$ cat src/rtl/sum_accum_pkg.sv
// Shared types for the registered sum/accumulate unit: operating modes and
// the width-legality rule between operand and accumulator widths.
package sum_accum_pkg;

  typedef enum logic [1:0] {
    MODE_ADD    = 2'd0,
    MODE_SATADD = 2'd1,
    MODE_SUB    = 2'd2,
    MODE_ACC    = 2'd3
  } mode_e;

  localparam int DEF_WIDTH     = 8;
  localparam int DEF_ACC_WIDTH = 16;

  // The accumulator must hold at least one full a+b sum including its carry.
  function automatic bit widths_ok(input int w, input int aw);
    return (aw > w) && (w > 0);
  endfunction

  localparam bit DEF_WIDTHS_OK = widths_ok(DEF_WIDTH, DEF_ACC_WIDTH);

endpackage

$ cat src/rtl/sum_accum_core.sv
// Stateless datapath: produces {result, flag} for one beat from the operands,
// the mode and the accumulator base (already cleared by the caller if needed).
module sum_accum_core
  import sum_accum_pkg::*;
#(
  parameter int WIDTH     = DEF_WIDTH,
  parameter int ACC_WIDTH = DEF_ACC_WIDTH
) (
  input  logic [WIDTH-1:0]     a_i,
  input  logic [WIDTH-1:0]     b_i,
  input  mode_e                mode_i,
  input  logic [ACC_WIDTH-1:0] base_i,
  output logic [ACC_WIDTH-1:0] result_o,
  output logic                 flag_o
);

  localparam int PAD = ACC_WIDTH + 1 - WIDTH;
  localparam int ZX  = ACC_WIDTH - WIDTH;

  logic [WIDTH:0]     sum;
  logic [WIDTH:0]     diff;
  logic [ACC_WIDTH:0] acc_sum;

  assign sum     = {1'b0, a_i} + {1'b0, b_i};
  // The extra top bit of the difference is the borrow (set when a < b).
  assign diff    = {1'b0, a_i} - {1'b0, b_i};
  assign acc_sum = {1'b0, base_i} + {{PAD{1'b0}}, a_i} + {{PAD{1'b0}}, b_i};

  always_comb begin
    result_o = '0;
    flag_o   = 1'b0;
    unique case (mode_i)
      MODE_ADD: begin
        result_o = {{ZX{1'b0}}, sum[WIDTH-1:0]};
        flag_o   = sum[WIDTH];
      end
      MODE_SATADD: begin
        result_o = sum[WIDTH] ? {{ZX{1'b0}}, {WIDTH{1'b1}}}
                              : {{ZX{1'b0}}, sum[WIDTH-1:0]};
        flag_o   = sum[WIDTH];
      end
      MODE_SUB: begin
        result_o = {{ZX{1'b0}}, diff[WIDTH-1:0]};
        flag_o   = diff[WIDTH];
      end
      MODE_ACC: begin
        result_o = acc_sum[ACC_WIDTH-1:0];
        flag_o   = acc_sum[ACC_WIDTH];
      end
      default: begin
        result_o = '0;
        flag_o   = 1'b0;
      end
    endcase
  end

endmodule

$ cat src/rtl/sum_accum_unit.sv
// Registered add/satadd/sub/accumulate unit with a valid/ready handshake,
// a one-entry output register and a sticky accumulator-overflow flag.
module sum_accum_unit
  import sum_accum_pkg::*;
#(
  parameter int WIDTH     = DEF_WIDTH,
  parameter int ACC_WIDTH = DEF_ACC_WIDTH
) (
  input  logic                 clk,
  input  logic                 rst,
  input  logic                 in_valid,
  output logic                 in_ready,
  input  logic [WIDTH-1:0]     in_a,
  input  logic [WIDTH-1:0]     in_b,
  input  logic [1:0]           in_mode,
  input  logic                 acc_clr,
  output logic                 out_valid,
  input  logic                 out_ready,
  output logic [ACC_WIDTH-1:0] out_result,
  output logic                 out_flag,
  output logic                 acc_ovf
);

  if (!widths_ok(WIDTH, ACC_WIDTH)) begin : g_bad_widths
    $error("sum_accum_unit: ACC_WIDTH must exceed WIDTH");
  end

  logic                 out_valid_q, out_valid_d;
  logic [ACC_WIDTH-1:0] out_result_q, out_result_d;
  logic                 out_flag_q, out_flag_d;
  logic [ACC_WIDTH-1:0] acc_q, acc_d;
  logic                 acc_ovf_q, acc_ovf_d;

  logic                 accept;
  logic                 xfer;
  mode_e                mode;
  logic [ACC_WIDTH-1:0] base;
  logic [ACC_WIDTH-1:0] core_result;
  logic                 core_flag;

  assign mode     = mode_e'(in_mode);
  assign in_ready = !out_valid_q || out_ready;
  assign accept   = in_valid && in_ready;
  assign xfer     = out_valid_q && out_ready;
  // Clear is applied before the add so a clearing ACC beat starts from zero.
  assign base     = acc_clr ? '0 : acc_q;

  sum_accum_core #(
    .WIDTH     (WIDTH),
    .ACC_WIDTH (ACC_WIDTH)
  ) u_core (
    .a_i      (in_a),
    .b_i      (in_b),
    .mode_i   (mode),
    .base_i   (base),
    .result_o (core_result),
    .flag_o   (core_flag)
  );

  always_comb begin
    out_valid_d  = out_valid_q;
    out_result_d = out_result_q;
    out_flag_d   = out_flag_q;
    acc_d        = acc_q;
    acc_ovf_d    = acc_ovf_q;

    if (accept) begin
      out_valid_d  = 1'b1;
      out_result_d = core_result;
      out_flag_d   = core_flag;
    end else if (xfer) begin
      out_valid_d  = 1'b0;
    end

    if (accept && mode == MODE_ACC) begin
      acc_d     = core_result;
      acc_ovf_d = (acc_clr ? 1'b0 : acc_ovf_q) | core_flag;
    end else if (acc_clr) begin
      acc_d     = '0;
      acc_ovf_d = 1'b0;
    end
  end

  always_ff @(posedge clk or posedge rst) begin
    if (rst) begin
      out_valid_q  <= 1'b0;
      out_result_q <= '0;
      out_flag_q   <= 1'b0;
      acc_q        <= '0;
      acc_ovf_q    <= 1'b0;
    end else begin
      out_valid_q  <= out_valid_d;
      out_result_q <= out_result_d;
      out_flag_q   <= out_flag_d;
      acc_q        <= acc_d;
      acc_ovf_q    <= acc_ovf_d;
    end
  end

  assign out_valid  = out_valid_q;
  assign out_result = out_result_q;
  assign out_flag   = out_flag_q;
  assign acc_ovf    = acc_ovf_q;

endmodule

$ cat config.mk
export PLATFORM = asap7
export DESIGN_NAME = sum_accum_unit
export DESIGN_NICKNAME = d
export VERILOG_FILES = /design/src/rtl/sum_accum_pkg.sv /design/src/rtl/sum_accum_core.sv /design/src/rtl/sum_accum_unit.sv
export SDC_FILE = /design/constraint.sdc
export NUM_CORES = 1
export LEC_CHECK = 0
export BUFFER_PORTS_ARGS = -buffer_cell BUFx4_ASAP7_75t_R
export CORE_MARGIN = 1.2
export CORE_UTILIZATION = 35
export CORNER = TC
export CTS_CLUSTER_DIAMETER = 50
export DETAILED_ROUTE_END_ITERATION = 10
export PLACE_DENSITY_LB_ADDON = 0.25
export SLEW_MARGIN = 20
export SYNTH_ARGS = -nofsm -noshare
export SYNTH_HDL_FRONTEND = slang
export SYNTH_SLANG_ARGS = --single-unit
$ cat constraint.sdc
# times in ps, capacitances in fF
create_clock -name clk -period 720 [get_ports clk]
set_input_delay 144 -clock clk [delete_from_list [all_inputs] [get_ports clk]]
set_output_delay 144 -clock clk [all_outputs]
set_load 0.5 [all_outputs]
# == Yosys cells after proc, flatten, opt, wreduce, memory -nomap -nowiden ==
# Index checks and enable logic that the tools add are counted.
# op_classes
eq_ne,3
bitwise_logic,1
n_addsub,4
n_mux,9
reduce_logical,8
# op_table
cell,n
case mux 16 bit (4 select lines),1
two-way mux 16 bit,2
adder 16 x 8 -> 17 bit,1
adder 17 x 8 -> 17 bit,1
adder 8 x 8 -> 9 bit,1
subtractor 8 x 8 -> 9 bit,1
two-way mux 8 bit,1
"equality test 2 bit, second input constant",2
two-way mux 1 bit,4
logical AND 1 bit,3
case mux 1 bit (3 select lines),1
"equality test 2 x 1 -> 1 bit, second input constant",1
logical NOT 2 bit,1
nonzero test 2 bit,1
OR reduction 2 bit,1
logical NOT 1 bit,1
logical OR 1 bit,1
OR 1 bit,1
# word_totals
output_inout_bits,20
elab_cells,30
reg_bits,35
input_bits,23

# == Logic depth before layout (Yosys ltp) ==
# logic_depth
word_depth,6
depth_mapped,14
depth_no_buf,13

# == Hierarchy ==
# Synthesis repeated with hierarchy kept, for this count alone.
# hier_totals
cells_unflattened,358
hier_area_um2,47.181
# modules_own_cells
module,seq_area_each_um2,area_per_inst_um2,instances,cells_each
sum_accum_unit,13.268,23.736,1,157
sum_accum_core,0.000,23.445,1,201

# == Worst setup path before layout ==
# OpenSTA, ideal clock, no wires.
# synth_path
kind,input to register
start,input acc_clr
end,register acc_q[14]
arrival_time_ps,591.3
path_stages,13
setup_slack_ps,109.9
required_time_ps,701.1
path_buffers,2
setup_ps,18.9
path_cell_list,BUFx2 -> BUFx2 -> NOR2x1 -> FAx1 -> INVx1 -> FAx1 -> MAJx2 -> MAJx2 -> OA21x2 -> OA21x2 -> OR2x2 -> OR3x1 -> XOR2x2
# synth_between
elab_chain_cells,5
# synth_lines
element,line_no,rtl
from (decl),sum_accum_unit.sv:16,"input logic acc_clr,"
two-way mux 16 bit *,--,
adder 16 x 8 -> 17 bit,sum_accum_core.sv:27,"assign acc_sum = {1'b0, base_i} + {{PAD{1'b0}}, a_i} + {{PAD{1'b0}}, b_i};"
adder 17 x 8 -> 17 bit,sum_accum_core.sv:27,
case mux 16 bit (4 select lines),sum_accum_core.sv:32,unique case (mode_i)
two-way mux 16 bit *,sum_accum_unit.sv:75,if (accept && mode == MODE_ACC) begin
named net acc_d[14],sum_accum_unit.sv:31,"logic [ACC_WIDTH-1:0] acc_q, acc_d;"
to (signal assigned),sum_accum_unit.sv:89,acc_q <= '0;
to (signal assigned),sum_accum_unit.sv:95,acc_q <= acc_d;
to (decl),sum_accum_unit.sv:31,
# Mark *: on every way through the listed nets, which the timed path passes. The rest lies on a longest branch.
# A chain may end at the register's enable or synchronous reset.

# == Worst setup path in the final report ==
# Ends and elaborated chain as after synthesis.

==> results.cfg <==
[sta]
setup_tns_ps = 0
fin_ws_ps = 159
setup_viol = 0
fin_crit_sh_pct = 77.9
slew_headroom_pct = 49.3
fin_skew_ps = 3.92
slew_violations = 0
worstMarginPinSlew_ps = 162
grt_setup_unrepaired = no
max_freq_mhz = 1780
period_needed_ps = 561
hold_viol = 0

[worst_setup_path]
worst-path-max-fanout = 21
startpoint_type = input port
crit_chain = BUFx4, NOR2x1, FAx1, INVx1, FAx1, MAJx2, MAJx2, OA21x2, OA21x2, OR2x2, OR3x1, XOR2x2
crit_type = input port to flop
critPathSlowestCell = FAx1
end_kind = flop
worstPathArrival_ps = 597
cp.required_ps = 757
max_stage_delay_ps = 89

[yosys]
netlist_area_um2 = 43.3
yosys-top-cells-area = DFFASRHQNx1 31%, XNOR2x2 7.8%, XOR2x2 5.9%
synth_fa_ha_area_share_pct = 10.8
synth.most_common_cell = INVx1
yosysWarnings = 1
synthXorXnorAreaFrac_pct = 14.5
synth_flop_cell = DFFASRHQNx1
synthArstFlopShare_pct = 100
synth_top_cell_by_area = DFFASRHQNx1
yosys.cell_types.count = 33
synth_comb_area_leader = compound AO/OA/AOI/OAI gates
yosysTopAreaCellShare_pct = 30.6
ys_seq_area_share_pct = 30.6
yosys.area_share.simple_pct = 16.3
synth_seq_cells = 35
synth_compound_area_share_pct = 21.1
yosys-top-cells-count = 43 x INVx1, 35 x DFFASRHQNx1, 25 x AO21x1, 21 x XNOR2x2, 18 x OA21x2
syn_area_per_cell_um2 = 0.137
syn_inst = 316

[final_layout]
n_antenna_cell = 0
syn_to_final_growth_pct = 19.1
drive_gt1_share_pct = 42.3
nFillCells = 606
final_nets = 424
stdcell_count = 470

[power]
p_sw_share_pct = 33.1
pwr-share-seq_pct = 28.6
irDropWorstVdd_mv = 1.54
power.leakage_nw = 37.2
internal_power_mw = 0.110
clkPwrFrac_pct = 25.2
p_total_mw = 0.165
p_per_area_mw_per_mm2 = 3200
pwr-share-comb_pct = 46.2
switchingPower_mw = 0.0546

[clock_network]
cts_buffers = 5
cts_hold_buf = 0
cts.reportedPaths.clkPinSlew_ps = 19
ctsHtreeMaxLevel = 2
cts_tree = built
postCtsSetupBuffers = 0
cts-resized-gates = 0
clk_latency_ps = 55
cts_root_buf = BUFx4
clock_path_buffers = 2
cts_sinks = 35

[placed_design]
gp_congestion = 0.556
hpwlAfterDp_um = 680
portBuffers = 42
dpl_worst_slack_ps = 103
dpl.cell_count = 462

[die]
core-area_um2 = 120
pin_count = 43
rows = 40
die_area_um2 = 183
start_util_pct = 36.2
die_h_um = 13.5
fp.dieW_um = 13.5

[drt]
vias = 3060
m2Wirelength_um = 360
avgViaCountPerCell = 6.51
wl_m4_um = 67
drtIter0Drc = 67
wl_per_cell_um = 1.86
drt_wl_total_um = 875
drcViolationCount = 0
drtPass1Iterations = 3
final_antenna_net_count = 0
wl_m3_um = 418

[grt]
grt_start_max_net_pins = 36
gr-total-overflow = 0
grt_pass1_wl_mm = 1.41
first_global_vias = 2809
grt_usage_pct = 5.99

[worst_hold_path]
min_path_type = flop to flop

[job]
drv_cap = 0

[status]
outcome = complete, no violations
==> critical path, delay by kind of cell <==
kind,cells,cell delay (ps)
AOI/OAI and AO/OA,2,60
xor gates and xnor gates,1,35
adders and majority gates,4,187
buffers and inverters,2,69
and+or+nand+nor,3,98
==> metal layers <==
layer | up-vias | global-route usage (%) | part of all wire [%]
M7 | - | 0 | 0
M3 | 153 | 11.6 | 48
M4 | 24 | 1.42 | 7.7
M6 | 0 | 0 | 0
M2 | 1727 | 14.3 | 41
M5 | 0 | 1.98 | 3.2
M1 | 1156 | - | -
==> cells by family after synthesis <==
kind of cell / count (synthesis)
adder cells (fa/ha/maj): 29
other: 1
AO/OA/AOI/OAI: 79
buffers and inverters: 55
AND/OR/NAND/NOR: 78
flip-flops: 35
XOR/XNOR: 39
==> through the flow <==
step	hold slack (ps)	utilization [%]	area (um^2)
finish	56.0	43.1	51.6
CTS	56.9	43.1	51.6
global route	58.0	43.1	51.6
detailed placement	57.3	42.4	50.6
floorplan	55.0	-	44.8
global placement	57.4	42.4	50.6
==> sequential cells by signal (all words and copies together) (netlist names) <==
| name | cells |
|---|---|
| out_flag | 1 |
| out_valid | 1 |
| out_result | 16 |
| acc_q | 16 |
| acc_ovf | 1 |
==> layout by cell type (no fill, tap or decap), drive strengths merged, types with 6 or more instances in the layout <==
master	count
AND2	11
AO21	25
AO221	6
AO222	6
BUF	52
DFFASRHQN	35
FA	12
INV	43
MAJ	17
NAND2	12
NOR2	17
OA21	18
OR2	15
OR3	13
TIEHI	35
XNOR2	23
XOR2	16
==> worst paths after layout <==
| check | slack, ps | to | cells past startpoint | start |
|---|---|---|---|---|
| hold reg to reg | 56 | out_result[14]$_DFFE_PP0P_ | 1 | out_result[14]$_DFFE_PP0P_ |
| max in group asynchronous | 560 | acc_q[2]$_DFF_PP0_ | 3 | rst |
| hold / removal | 56 | out_result[14]$_DFFE_PP0P_ | 1 | out_result[14]$_DFFE_PP0P_ |
| min in group asynchronous | 133 | out_flag$_DFFE_PP0P_ | 3 | rst |
| setup reg to reg | 240 | acc_q[14]$_DFF_PP0_ | 11 | acc_q[2]$_DFF_PP0_ |
| setup / recovery | 159 | acc_q[14]$_DFF_PP0_ | 12 | acc_clr |
==> power by group through the flow <==
stage | clock [mW] | sequential (mW) | combinational (mW)
floorplan | 0 | 0.0481 | 0.0586
global placement | 0 | 0.0484 | 0.0764
detailed placement | 0 | 0.0484 | 0.0766
CTS | 0.0424 | 0.0472 | 0.0768
global route | 0.0444 | 0.0474 | 0.0802
finish | 0.0416 | 0.0472 | 0.0762
==> area by class of cell <==
type                            count  area (um^2)  share of cell area [%]
Tie cell                           35         1.53                    2.97
Inverter                           43         1.88                    3.65
Timing Repair Buffer               44         4.46                    8.65
Clock buffer                        8        0.933                    1.81
Tap cell                           80         2.33                    4.52
Sequential cell                    35         13.3                    25.7
Multi-Input combinational cell    225         27.2                    52.7
(Power assumes the default switching activity.)
